`src/rtl/fwd_scoreboard.sv`:
```
// fwd_scoreboard
//   Operand-forwarding scoreboard between the register-file read and the ALU
//   operand muxes. Keeps a shift-register history of the last DEPTH
//   result-producing instructions (stage 0 = youngest) and, for each source
//   port, returns the youngest in-flight value or the register-file value.
//   Load results become ready when memory data arrives at stage LOAD_STAGE.
//   A read that hits a not-yet-ready producer raises a load-use stall. Stall
//   cycles are counted with saturation.
//
// Ports
//   clk, rst         rising-edge clock, synchronous active-high reset
//   hold             freeze history (load capture still happens in place)
//   issue_*          instruction leaving EX this cycle
//   ld_valid/ld_data load data for the pending entry in stage LOAD_STAGE
//   readAddr/rfData  packed per-port source indices and register-file values
//   operand/fwdHit   packed per-port resolved operands and forward flags
//   stall            some port depends on a not-ready producer
//   stallCount       saturating count of stall cycles
module fwd_scoreboard #(
    parameter int WORD_LEN      = 32,
    parameter int REG_IDX_WIDTH = 5,
    parameter int NUM_READ      = 2,
    parameter int DEPTH         = 3,
    parameter int LOAD_STAGE    = 1,
    parameter int CNT_WIDTH     = 16
) (
    input  logic                              clk,
    input  logic                              rst,
    input  logic                              hold,
    input  logic                              issue_valid,
    input  logic                              issue_regWrite,
    input  logic                              issue_isLoad,
    input  logic [REG_IDX_WIDTH-1:0]          issue_rd,
    input  logic [WORD_LEN-1:0]               issue_data,
    input  logic                              ld_valid,
    input  logic [WORD_LEN-1:0]               ld_data,
    input  logic [NUM_READ*REG_IDX_WIDTH-1:0] readAddr,
    input  logic [NUM_READ*WORD_LEN-1:0]      rfData,
    output logic [NUM_READ*WORD_LEN-1:0]      operand,
    output logic [NUM_READ-1:0]               fwdHit,
    output logic                              stall,
    output logic [CNT_WIDTH-1:0]              stallCount
);

    typedef struct packed {
        logic                     valid;
        logic                     ready;
        logic [REG_IDX_WIDTH-1:0] rd;
        logic [WORD_LEN-1:0]      data;
    } entry_t;

    localparam logic [CNT_WIDTH-1:0] CNT_ONE = 1;

    entry_t hist [DEPTH];   // registered history
    entry_t cur  [DEPTH];   // history with this cycle's load capture applied
    entry_t cap;            // entry entering stage 0 on a shift
    logic   ld_capture;

    // Load capture is folded into the current view of the history so that
    // both the in-place (hold) update and the shifted copy see it.
    always_comb begin
        // NOTE: every variable written in a combinational block gets a default
        // first; a path that leaves one unassigned would infer a latch.
        ld_capture = ld_valid && hist[LOAD_STAGE].valid && !hist[LOAD_STAGE].ready;
        for (int k = 0; k < DEPTH; k++) begin
            cur[k] = hist[k];
        end
        if (ld_capture) begin
            cur[LOAD_STAGE].ready = 1'b1;
            cur[LOAD_STAGE].data  = ld_data;
        end

        cap = '0;
        if (issue_valid && issue_regWrite) begin
            cap.valid = 1'b1;
            cap.rd    = issue_rd;
            cap.ready = !issue_isLoad;
            cap.data  = issue_isLoad ? '0 : issue_data;
        end
    end

    // NOTE: state registers use non-blocking assignments so every stage
    // samples the pre-edge value of its neighbour; blocking here would
    // collapse the shift register into a single stage.
    always_ff @(posedge clk) begin
        if (rst) begin
            // NOTE: the history is reset entry by entry because a stale valid
            // bit would forward garbage after reset.
            for (int k = 0; k < DEPTH; k++) begin
                hist[k] <= '0;
            end
            stallCount <= '0;
        end else begin
            if (hold) begin
                hist <= cur;
            end else begin
                hist[0] <= cap;
                for (int k = 1; k < DEPTH; k++) begin
                    hist[k] <= cur[k-1];
                end
            end
            if (stall && stallCount != '1) begin
                stallCount <= stallCount + CNT_ONE;
            end
        end
    end

    // Per-port resolution. The stage scan runs oldest to youngest so the last
    // match, i.e. the lowest index, wins; rd 0 is never live.
    logic [REG_IDX_WIDTH-1:0] addr;
    logic                     hit;
    logic                     sel_at_ld;
    entry_t                   sel;
    logic [NUM_READ-1:0]      unresolved;

    always_comb begin
        operand    = rfData;
        fwdHit     = '0;
        unresolved = '0;
        addr       = '0;
        hit        = 1'b0;
        sel_at_ld  = 1'b0;
        sel        = '0;
        for (int p = 0; p < NUM_READ; p++) begin
            addr      = readAddr[p*REG_IDX_WIDTH +: REG_IDX_WIDTH];
            hit       = 1'b0;
            sel_at_ld = 1'b0;
            sel       = '0;
            for (int k = DEPTH - 1; k >= 0; k--) begin
                if (hist[k].valid && hist[k].rd != '0 && hist[k].rd == addr) begin
                    hit       = 1'b1;
                    sel       = hist[k];
                    sel_at_ld = (k == LOAD_STAGE);
                end
            end
            if (hit) begin
                if (sel.ready) begin
                    operand[p*WORD_LEN +: WORD_LEN] = sel.data;
                    fwdHit[p]                       = 1'b1;
                end else if (sel_at_ld && ld_valid) begin
                    // Load data arriving this cycle is bypassed straight through.
                    operand[p*WORD_LEN +: WORD_LEN] = ld_data;
                    fwdHit[p]                       = 1'b1;
                end else begin
                    unresolved[p] = 1'b1;
                end
            end
        end
        stall = |unresolved;
    end

endmodule

```
`config.mk`:
```
export PLATFORM = ihp-sg13g2
export DESIGN_NAME = fwd_scoreboard
export DESIGN_NICKNAME = d
export VERILOG_FILES = /design/src/rtl/fwd_scoreboard.sv
export SDC_FILE = /design/constraint.sdc
export NUM_CORES = 1
export LEC_CHECK = 0
export ABC_AREA = 1
export CAP_MARGIN = 10
export CORE_MARGIN = 20
export CORE_UTILIZATION = 55
export DETAILED_ROUTE_END_ITERATION = 7
export DONT_BUFFER_PORTS = 1
export GPL_TIMING_DRIVEN = 1
export PLACE_DENSITY = 0.83
export SYNTH_ARGS = -nofsm -noshare
export SYNTH_HDL_FRONTEND = slang
export SYNTH_SLANG_ARGS = --single-unit
```
`constraint.sdc`:
```
create_clock -name clk -period 2.3 [get_ports clk]
set_input_delay 0.46 -clock clk [delete_from_list [all_inputs] [get_ports clk]]
set_output_delay 0.46 -clock clk [all_outputs]
set_load 0.01 [all_outputs]
```
==> run summary, run 1 <==
clock period minus worst slack -> 2.23 ns
list of cells traversed by the critical path -> xnor2_1 > nand3_1 > nor2_2 > nand2_2 > inv_4 > nand3_1 > buf_4 > buf_8 > buf_2 > nor2_1 > a21oi_1 > o21ai_1
Synth area leader -> sg13g2_dfrbpq_1
number of well taps -> 0
portion of synthesized cell area occupied by the leading cell type -> 40.7%
max-cap check violation count -> 0
number of vias after detailed routing -> 9089
area fraction in compound gates after synthesis -> 29.2%
Avg WL per Cell -> 28.7 µm
path depth of the worst reg2reg path -> 12
area of the core -> 28300 µm²
setup slack at placement -> 0.0530 ns
required time of the critical path -> 1.84 ns
fmax -> 449 MHz
count of boundary I/O pins -> 233
number of diodes -> 0
worst slew pin tran -> 0.368 ns
setup violators final -> 0
Pre-antenna DRT Iters -> 5
largest family of logic cells by synthesized area -> compound AO/OA/AOI/OAI gates
Initial Util -> 56.5%
capturing element type of the critical path -> primary output
Die Area -> 44400 µm²
H-Tree Depth -> 5
non-filler instance count after layout -> 1414
Metal2 Routed Length -> 21.5 mm
iteration-0 DRC count of the detailed router -> 552
worst reg2reg startpoint -> stallCount[0]
Post-Synthesis Cells -> 1179
count leader, synth -> sg13g2_a21oi_1
IO buf count -> 0
worst slew margin relative to its limit -> 85.3%
die width -> 211 µm
placed cells -> 1348
WL Metal4 -> 2.20 mm
antenna violations before repair -> 0
die outline height -> 211 µm
failing checks -> max-fanout violations
pin count of the biggest net entering global routing -> 122
share of cells above drive strength 1 -> 14.2%
peak per-stage delay on the critical path -> 0.23 ns
post-synthesis simple-gate area fraction -> 14.4%
largest vdd supply drop -> 5.27 mV
global-route wire length before repair -> 60.7 mm
clock tree root buffer cell -> sg13g2_buf_8
gate family responsible for the most delay along the worst path -> simple AND/OR/NAND/NOR gates
post-route worst setup slack -> 0.0744 ns
PwrDens -> 336 nW/µm²
result of the run -> finished, violations left
RSZ-0062 raised after global routing -> true
hold violation total from the final report -> 0
crit path kind -> flip-flop to primary output
depth of the worst hold-timing path -> 1
number of buffers inserted by hold repair at cts -> 0
Clk pin slew, worst setup/hold paths -> 0.02 ns
Total Neg Setup Slack -> 0 ns
length of routed Metal3 wiring -> 16.9 mm
Layout Utilization -> 69.2%
setup slack of the worst register-to-register path -> 0.35 ns
Synth Warn # -> 1
CTS buffer count -> 49
maximum fanout along the worst path -> 7
Max Root-Sink Buffers -> 3
buffers plus inverters on the worst setup path -> 4
via count of the first global-routing pass -> 8787
reg2reg end -> stallCount[2]
TritonCTS clock tree -> built
Slowest-stage cell, CP -> sg13g2_dfrbpq_2
placed cell area -> 17300 µm²
Worst Min Path Start -> rst
drt via density -> 6.43
Post-Syn Area per Cell -> 13.6 µm²
xor/xnor cell area share of the yosys netlist -> 3.26%
DRT Wirelength -> 40.6 mm
aggregate global routing overflow -> 0
top area cells in the synthesized netlist -> sg13g2_dfrbpq_1 41%, sg13g2_a21oi_1 10%, sg13g2_o21ai_1 10%
total of flip-flops plus latches after synthesis -> 133
number of max-fanout violations in the final report -> 1
static leakage -> 677 nW
layout-stage area growth over the synthesis result -> 22.3%
sum of net half-perimeters after detailed placement -> 31.0 mm
placer's final routability congestion estimate -> 0.577
Arr. time, crit path -> 1.77 ns
clock net sink count -> 133
total track usage -> 11.8%
mux share of post-synthesis cell area -> 3.62%
worst min path class -> input port to flip-flop
Net count, final -> 1561
share of synthesized area occupied by flip-flops and latches -> 40.7%
Residual DRC -> 0
Placement Rows -> 44
top flip-flop cell by instance count after synthesis -> sg13g2_dfrbpq_1
post-detailed-route count of antenna-violating nets -> 0
netlist area before placement -> 16000 µm²
final setup skew -> 0.00885 ns
ratio of final minimum period to clock period -> 96.8%
most frequent cell on the critical path -> sg13g2_nand3_1
count of distinct cell types in the synthesized netlist -> 27
cell area after layout -> 19600 µm²
top cell types by occurrence after synthesis -> 184 x sg13g2_a21oi_1, 176 x sg13g2_o21ai_1, 147 x sg13g2_nand2_1, 133 x sg13g2_dfrbpq_1, 104 x sg13g2_buf_1
launching element type of the critical path -> flip-flop
Max Transition Viols Final -> 0
Worst-Skew Late Latency -> 0.37 ns
Hold Path Sink -> cur[112]
report_power, final:
part	internal [mW]	switching, mW	total, mW
clock	2.07	0.869	2.93
sequential	3.25	0.0570	3.31
combinational	0.119	0.220	0.340
worst max path at each step:
| stage | from | to | slack, ns | depth (start not counted) |
|---|---|---|---|---|
| 3_5_place_dp | readAddr[7] | operand[50] | 0.05 | 11 |
| 2_1_floorplan | readAddr[4] | operand[10] | 0.29 | 11 |
| 5_1_grt | cur[74] | operand[35] | -0.1 | 12 |
| 3_3_place_gp | readAddr[5] | operand[46] | 0.1 | 12 |
| 6_report | cur[74] | operand[63] | 0.07 | 12 |
| 4_1_cts | cur[111] | operand[49] | 0.0002 | 13 |
cell usage in the layout (no fill, tap or decap), types with 4 or more instances in the layout:
cell,count
sg13g2_buf_4,31
sg13g2_xnor2_1,22
sg13g2_nor2_2,21
sg13g2_dfrbpq_2,13
sg13g2_buf_16,16
sg13g2_nand2_2,10
sg13g2_a21oi_1,178
sg13g2_nor2_1,84
sg13g2_nand2_1,143
sg13g2_buf_8,55
sg13g2_tiehi,133
sg13g2_buf_2,25
sg13g2_a21oi_2,13
sg13g2_xor2_1,14
sg13g2_dfrbpq_1,120
sg13g2_nor2b_2,4
sg13g2_a221oi_1,59
sg13g2_mux2_1,29
sg13g2_nand3_1,25
sg13g2_a22oi_1,42
sg13g2_inv_1,102
sg13g2_nor3_2,5
sg13g2_o21ai_1,176
sg13g2_buf_1,79
layer usage:
metal / part of all wire, % / up-vias / global-route usage (%)
Metal1: - / 4526 / -
Metal2: 53 / 4205 / 30.5
Metal3: 42 / 354 / 17.6
Metal4: 5.4 / 4 / 0.457
Metal5: 0.044 / - / 0
timing repair:
| action | CTS | global route |
|---|---|---|
| setup buffers | 4 | 8 |
| setup endpoints to repair | 65 | 66 |
| gates resized for setup | 30 | 127 |
| pin swaps | 8 | 31 |
| gates cloned | 0 | 0 |
worst register-to-register path: stages, from the launching register on:
cell and delay, ns:
sg13g2_dfrbpq_1 0.28, sg13g2_nand2_2 0.11, sg13g2_nor3_2 0.16, sg13g2_nand4_1 0.18, sg13g2_nor3_2 0.15, sg13g2_nand3_1 0.19
sg13g2_nor3_2 0.14, sg13g2_nand3_1 0.16, sg13g2_nand2_2 0.13, sg13g2_buf_1 0.16, sg13g2_inv_2 0.06, sg13g2_nor2_1 0.07
sg13g2_nor2_1 0.05
metrics by stage:
step                power [mW]  hold WS [ns]
floorplan                 3.58         0.294
global placement          3.62         0.302
detailed placement        3.64         0.319
CTS                       6.56         0.153
global route              6.76         0.129
finish                    6.58         0.149
registers in the layout (all words and copies together) (netlist names):
signal and cells:
hist 33, stallCount 16, cur 84
logic make-up after synthesis:
logic type	after synthesis
mux	32
other cells	1
buf+inv	210
xor+xnor	36
compound gates	468
simple gates	299
flops	133
layout make-up:
| type | instances | area (µm²) |
|---|---|---|
| fill | 1358 | 8730 |
| multi-input combinational | 835 | 8230 |
| sequential | 133 | 6540 |
| timing repair buffer | 157 | 1770 |
| clock buffer | 49 | 1500 |
| tie | 133 | 965 |
| inverter | 102 | 572 |
| clock inverter | 5 | 27.2 |
Note: power is estimated with default switching activity, not from simulation.
==> inputs of run 2 (changes only) <==
CTS_BUF_LIST = sg13g2_buf_4 sg13g2_buf_8   (was not set)
==> run 2 against run 1 <==
Net effect:
- the run still ends with max-fanout violations unresolved
- flip-flop and latch count unchanged
- hold slack better by 0.068 ns
- clock skew fell by 0.0030 ns
- sequential power about the same
- via count fell by 2.2%
- total power shrank 9.3%
- final cell count fell by 0.57%
- design area down 4.3%
- routed wire length down 2.4%
- non-clock buffer count is 8 lower
- critical path depth is the same
==> run summary, run 2 (synthesized netlist as in run 1, its figures left out) <==
result of the run -> finished, violations left
failing checks -> max-fanout violations
setup slack of the worst register-to-register path -> 0.33 ns
maximum fanout along the worst path -> 8
capturing element type of the critical path -> primary output
total track usage -> 11.7%
Comb pwr share -> 5.5%
DRT Wirelength -> 39.7 mm
worst slew margin relative to its limit -> 85.1%
antenna violations before repair -> 0
clock net sink count -> 133
number of max-fanout violations in the final report -> 1
post-detailed-route count of antenna-violating nets -> 0
iteration-0 DRC count of the detailed router -> 592
post-route worst setup slack -> 0.0932 ns
Worst-Skew Late Latency -> 0.30 ns
required time of the critical path -> 1.84 ns
placed cells -> 1348
worst hold margin -> 0.217 ns
Die Area -> 44400 µm²
RSZ-0062 raised after global routing -> true
die outline height -> 211 µm
placer's final routability congestion estimate -> 0.577
fmax -> 453 MHz
layout-stage area growth over the synthesis result -> 17.0%
Residual DRC -> 0
max-cap check violation count -> 0
Avg WL per Cell -> 28.2 µm
CTS buffer count -> 49
worst slew pin tran -> 0.372 ns
most frequent standard cell in the layout excluding fill and tap cells -> sg13g2_a21oi_1
non-filler instance count after layout -> 1406
Placement Rows -> 44
Layout Utilization -> 66.2%
static leakage -> 700 nW
share of cells above drive strength 1 -> 11.5%
number of well taps -> 0
setup violators final -> 0
Clk pin slew, worst setup/hold paths -> 0.02 ns
internal power summed over all cells -> 4.92 mW
number of buffers inserted by hold repair at cts -> 0
sum of net half-perimeters after detailed placement -> 31.0 mm
launching element type of the critical path -> flip-flop
NetSw -> 1.04 mW
clock period minus worst slack -> 2.21 ns
largest vdd supply drop -> 4.29 mV
aggregate global routing overflow -> 0
ratio of final minimum period to clock period -> 95.9%
fraction of power consumed by the clock network -> 39.1%
via count of the first global-routing pass -> 8705
clock tree root buffer cell -> sg13g2_buf_8
Arr. time, crit path -> 1.75 ns
global-route wire length before repair -> 60.2 mm
hold violation total from the final report -> 0
PwrDens -> 318 nW/µm²
number of flip-flops under the largest register name -> 84
area of the core -> 28300 µm²
count of boundary I/O pins -> 233
crit path kind -> flip-flop to primary output
H-Tree Depth -> 5
setup slack at placement -> 0.0530 ns
pin count of the biggest net entering global routing -> 122
drt via density -> 6.32
TritonCTS clock tree -> built
Initial Util -> 56.5%
proportion of power drawn by flip-flops and latches -> 55.4%
IO buf count -> 0
final setup skew -> 0.00580 ns
number of diodes -> 0
Net count, final -> 1553
commonest cells after routing, fill and taps aside -> 181 x sg13g2_a21oi_1, 176 x sg13g2_o21ai_1, 147 x sg13g2_nand2_1
Max Transition Viols Final -> 0
Max Root-Sink Buffers -> 3
worst min path class -> input port to flip-flop
Pre-antenna DRT Iters -> 5
die width -> 211 µm
switching part of the total power -> 17.5%
number of vias after detailed routing -> 8886
Total Neg Setup Slack -> 0 ns
run 2: cell count changes in the layout (fill, tap and decap cells not counted), sizes merged:
cell	previous run	this run
buf	206	198
run 2: path summary, 6_finish.rpt:
check | from | to | cells after the start
worst min-delay path | rst | cur[112] | 1
worst max-delay path | cur[112] | operand[62] | 12
worst min register to register | cur[116] | cur[116] | 2
worst max register to register | stallCount[0] | stallCount[2] | 12
run 2: routing by layer:
layer   GRT usage (%)  wire [µm]
Metal3           17.6      16700
Metal5              0          2
Metal4          0.298       1950
Metal2           30.2      21100
run 2: repair_timing:
action                                  4_1_cts  5_1_grt
gates resized for setup                       4       66
pin swaps                                     2       11
hold endpoints to repair                      0        0
setup buffers                                 3        1
endpoints found under the setup margin       58       65
run 2: layout make-up:
type	instances	area, µm²
clock buffers	49	1160
clock inverters	5	27.2
fillers	1441	9580
inverters	102	562
multi-input cells	835	8140
flip-flops and latches	133	6530
tie cells	133	965
repair buffers	149	1380
run 2: metrics by stage:
step,total power [mW],area [µm²]
after floorplan,3.58,17000
after global placement,3.62,17300
after detailed placement,3.64,17300
after CTS,5.96,18600
after global routing,6.14,18800
final,5.97,18800
run 2: power by group through the flow:
stage	logic (mW)	clock network, mW	registers, mW
after floorplan	0.272	0	3.30
after global placement	0.301	0	3.32
after detailed placement	0.314	0	3.32
after CTS	0.317	2.34	3.30
after global routing	0.368	2.46	3.31
final	0.328	2.34	3.30
run 2: critical path, stage by stage (launching register included):
cell and delay [ns]:
sg13g2_dfrbpq_1 0.22, sg13g2_xor2_1 0.13, sg13g2_nor2_1 0.11, sg13g2_nand3_1 0.12
sg13g2_buf_4 0.11, sg13g2_inv_1 0.06, sg13g2_buf_4 0.12, sg13g2_buf_8 0.09
sg13g2_buf_2 0.12, sg13g2_a221oi_1 0.08, sg13g2_a21oi_2 0.12, sg13g2_nand2_1 0.07
sg13g2_o21ai_1 0.09
==> inputs of run 3 (changes only) <==
PLACE_DENSITY = 0.72   (was 0.83)
==> run 3 against run 2 <==
Net effect:
- the flow still finishes with violations (max-fanout violations)
- maximum frequency up 0.63%
- total power hardly changed
- global-route usage is 0.096 points higher
- clock-buffer cell count did not move
- via count up 1.5%
- design area increased by 1.6%
- core utilization grew 1.1 points
- critical endpoint is now operand[34]
- setup slack improved by 0.014 ns
- first-iteration DRC count is 12% higher
- register-to-register slack improved by 0.06 ns
- largest power group unchanged
- clock power is essentially flat
==> run summary, run 3 (synthesized netlist as in run 1, its figures left out) <==
internal power summed over all cells -> 4.93 mW
clock net sink count -> 133
fraction of Metal2 tracks used by global routing -> 29.7%
number of flip-flops under the largest register name -> 84
commonest cells after routing, fill and taps aside -> 184 x sg13g2_a21oi_1, 176 x sg13g2_o21ai_1, 144 x sg13g2_nand2_1
worst slew margin relative to its limit -> 85.7%
Slowest-stage cell, CP -> sg13g2_o21ai_1
failing checks -> max-fanout violations
clock period minus worst slack -> 2.19 ns
PwrDens -> 313 nW/µm²
global-route wire length before repair -> 60.3 mm
crit path kind -> flip-flop to primary output
fraction of power consumed by the clock network -> 39.1%
placed cells -> 1362
number of diodes -> 0
capturing element type of the critical path -> primary output
die width -> 211 µm
static leakage -> 680 nW
maximum fanout along the worst path -> 7
NetSw -> 1.04 mW
proportion of power drawn by flip-flops and latches -> 55.4%
layout-stage area growth over the synthesis result -> 18.9%
DRT Wirelength -> 40.1 mm
length of routed Metal3 wiring -> 17.7 mm
sum of net half-perimeters after detailed placement -> 31.6 mm
GR Util Metal3 -> 18.4%
path depth of the worst reg2reg path -> 16
Initial Util -> 56.5%
die outline height -> 211 µm
IO buf count -> 0
required time of the critical path -> 1.84 ns
final-layout fill cell count -> 1465
launching element type of the critical path -> flip-flop
CTS buffer count -> 49
count of boundary I/O pins -> 233
aggregate global routing overflow -> 0
peak per-stage delay on the critical path -> 0.26 ns
peak-usage layer in the global routing report -> Metal2
Max Transition Viols Final -> 0
worst reg2reg startpoint -> cur[114]
drt via density -> 6.31
number of max-fanout violations in the final report -> 1
antenna violations before repair -> 0
clock tree root buffer cell -> sg13g2_buf_8
ratio of final minimum period to clock period -> 95.4%
setup slack of the worst register-to-register path -> 0.39 ns
Residual DRC -> 0
Metal2 Routed Length -> 20.3 mm
Die Area -> 44400 µm²
H-Tree Depth -> 5
Arr. time, crit path -> 1.73 ns
Worst-Skew Late Latency -> 0.30 ns
Net count, final -> 1577
worst setup path startpoint -> cur[73]
list of cells traversed by the critical path -> xnor2_1 > nand3_1 > nor2_2 > nand2_2 > inv_2 > nand3_1 > buf_4 > buf_4 > buf_1 > nor2_1 > a21oi_1 > o21ai_1
setup violators final -> 0
most frequent standard cell in the layout excluding fill and tap cells -> sg13g2_a21oi_1
Avg WL per Cell -> 28.0 µm
iteration-0 DRC count of the detailed router -> 665
hold violation total from the final report -> 0
worst min path class -> input port to flip-flop
Clk pin slew, worst setup/hold paths -> 0.03 ns
reg2reg end -> stallCount[4]
TritonCTS clock tree -> built
worst slew pin tran -> 0.359 ns
number of well taps -> 0
pin count of the biggest net entering global routing -> 122
Max Root-Sink Buffers -> 3
Worst setup endpoint -> operand[34]
final setup skew -> 0.00571 ns
share of cells above drive strength 1 -> 11.0%
Pre-antenna DRT Iters -> 4
Placement Rows -> 44
Comb pwr share -> 5.5%
largest vdd supply drop -> 5.00 mV
result of the run -> finished, violations left
Metal4 Usage GRT -> 0.109%
number of vias after detailed routing -> 9022
number of buffers inserted by hold repair at cts -> 0
placer's final routability congestion estimate -> 0.572
via count of the first global-routing pass -> 8600
max-cap check violation count -> 0
fmax -> 456 MHz
switching part of the total power -> 17.4%
WL Metal4 -> 2.07 mm
non-filler instance count after layout -> 1430
total track usage -> 11.8%
area of the core -> 28300 µm²
post-detailed-route count of antenna-violating nets -> 0
Total Neg Setup Slack -> 0 ns
[run 3: cell count changes in the layout (fill, tap and decap cells not counted), sizes merged]
cell / delta
buf: +24
[run 3: what timing repair did]
item                                    in CTS  in global routing
endpoints found under the setup margin      47                 65
gates resized for setup                     12                 46
endpoints found under the hold margin        0                  0
setup buffers                                1                 14
pin swaps                                    4                 14
[run 3: stage by stage]
stage / power, mW / setup WS (ns) / utilization (%) / area, µm² / hold WS, ns
2_1_floorplan: 3.58 / 0.292 / - / 17000 / 0.294
3_3_place_gp: 3.63 / 0.0977 / 61.8 / 17500 / 0.304
3_5_place_dp: 3.64 / 0.0303 / 61.8 / 17500 / 0.303
4_1_cts: 5.97 / 0.00305 / 66.1 / 18700 / 0.207
5_1_grt: 6.15 / -0.0330 / 67.2 / 19100 / 0.200
6_report: 5.97 / 0.107 / 67.2 / 19100 / 0.214
[run 3: how the worst min path moves through the flow]
| stage | startpoint | to | cells past startpoint |
|---|---|---|---|
| 3_5_place_dp | cur[116] | cur[116] | 2 |
| 5_1_grt | rst | stallCount[12] | 1 |
| 4_1_cts | rst | stallCount[12] | 1 |
| 2_1_floorplan | cur[116] | cur[116] | 2 |
| 6_report | rst | stallCount[11] | 1 |
| 3_3_place_gp | cur[116] | cur[116] | 2 |
[run 3: cell type report]
cell class                 instances  area (µm²)  area share [%]
multi-input combinational        835        8130            42.7
sequential                       133        6540            34.3
timing repair buffer             173        1670            8.78
clock buffer                      49        1160            6.06
tie                              133         965            5.07
inverter                         102         568            2.98
clock inverter                     5        27.2           0.143
[run 3: worst max-delay path: cells and delay by family (launching register included)]
family / cells / cell delay (ns)
DFF: 1 / 0.22
and+or+nand+nor: 5 / 0.46
xor gates and xnor gates: 1 / 0.11
buffers and inverters: 4 / 0.36
AOI/OAI and AO/OA: 2 / 0.30
[run 3: power groups by stage]
stage	registers, mW	logic, mW	clock network, mW
6_report	3.30	0.328	2.33
5_1_grt	3.31	0.370	2.47
4_1_cts	3.30	0.317	2.35
2_1_floorplan	3.30	0.272	0
3_5_place_dp	3.32	0.315	0
3_3_place_gp	3.32	0.307	0
[run 3: metal layers]
metal   vias up  part of all wire [%]
Metal5        -                 0.040
Metal1     4561                     -
Metal4        4                   5.2
Metal2     4109                    51
Metal3      348                    44
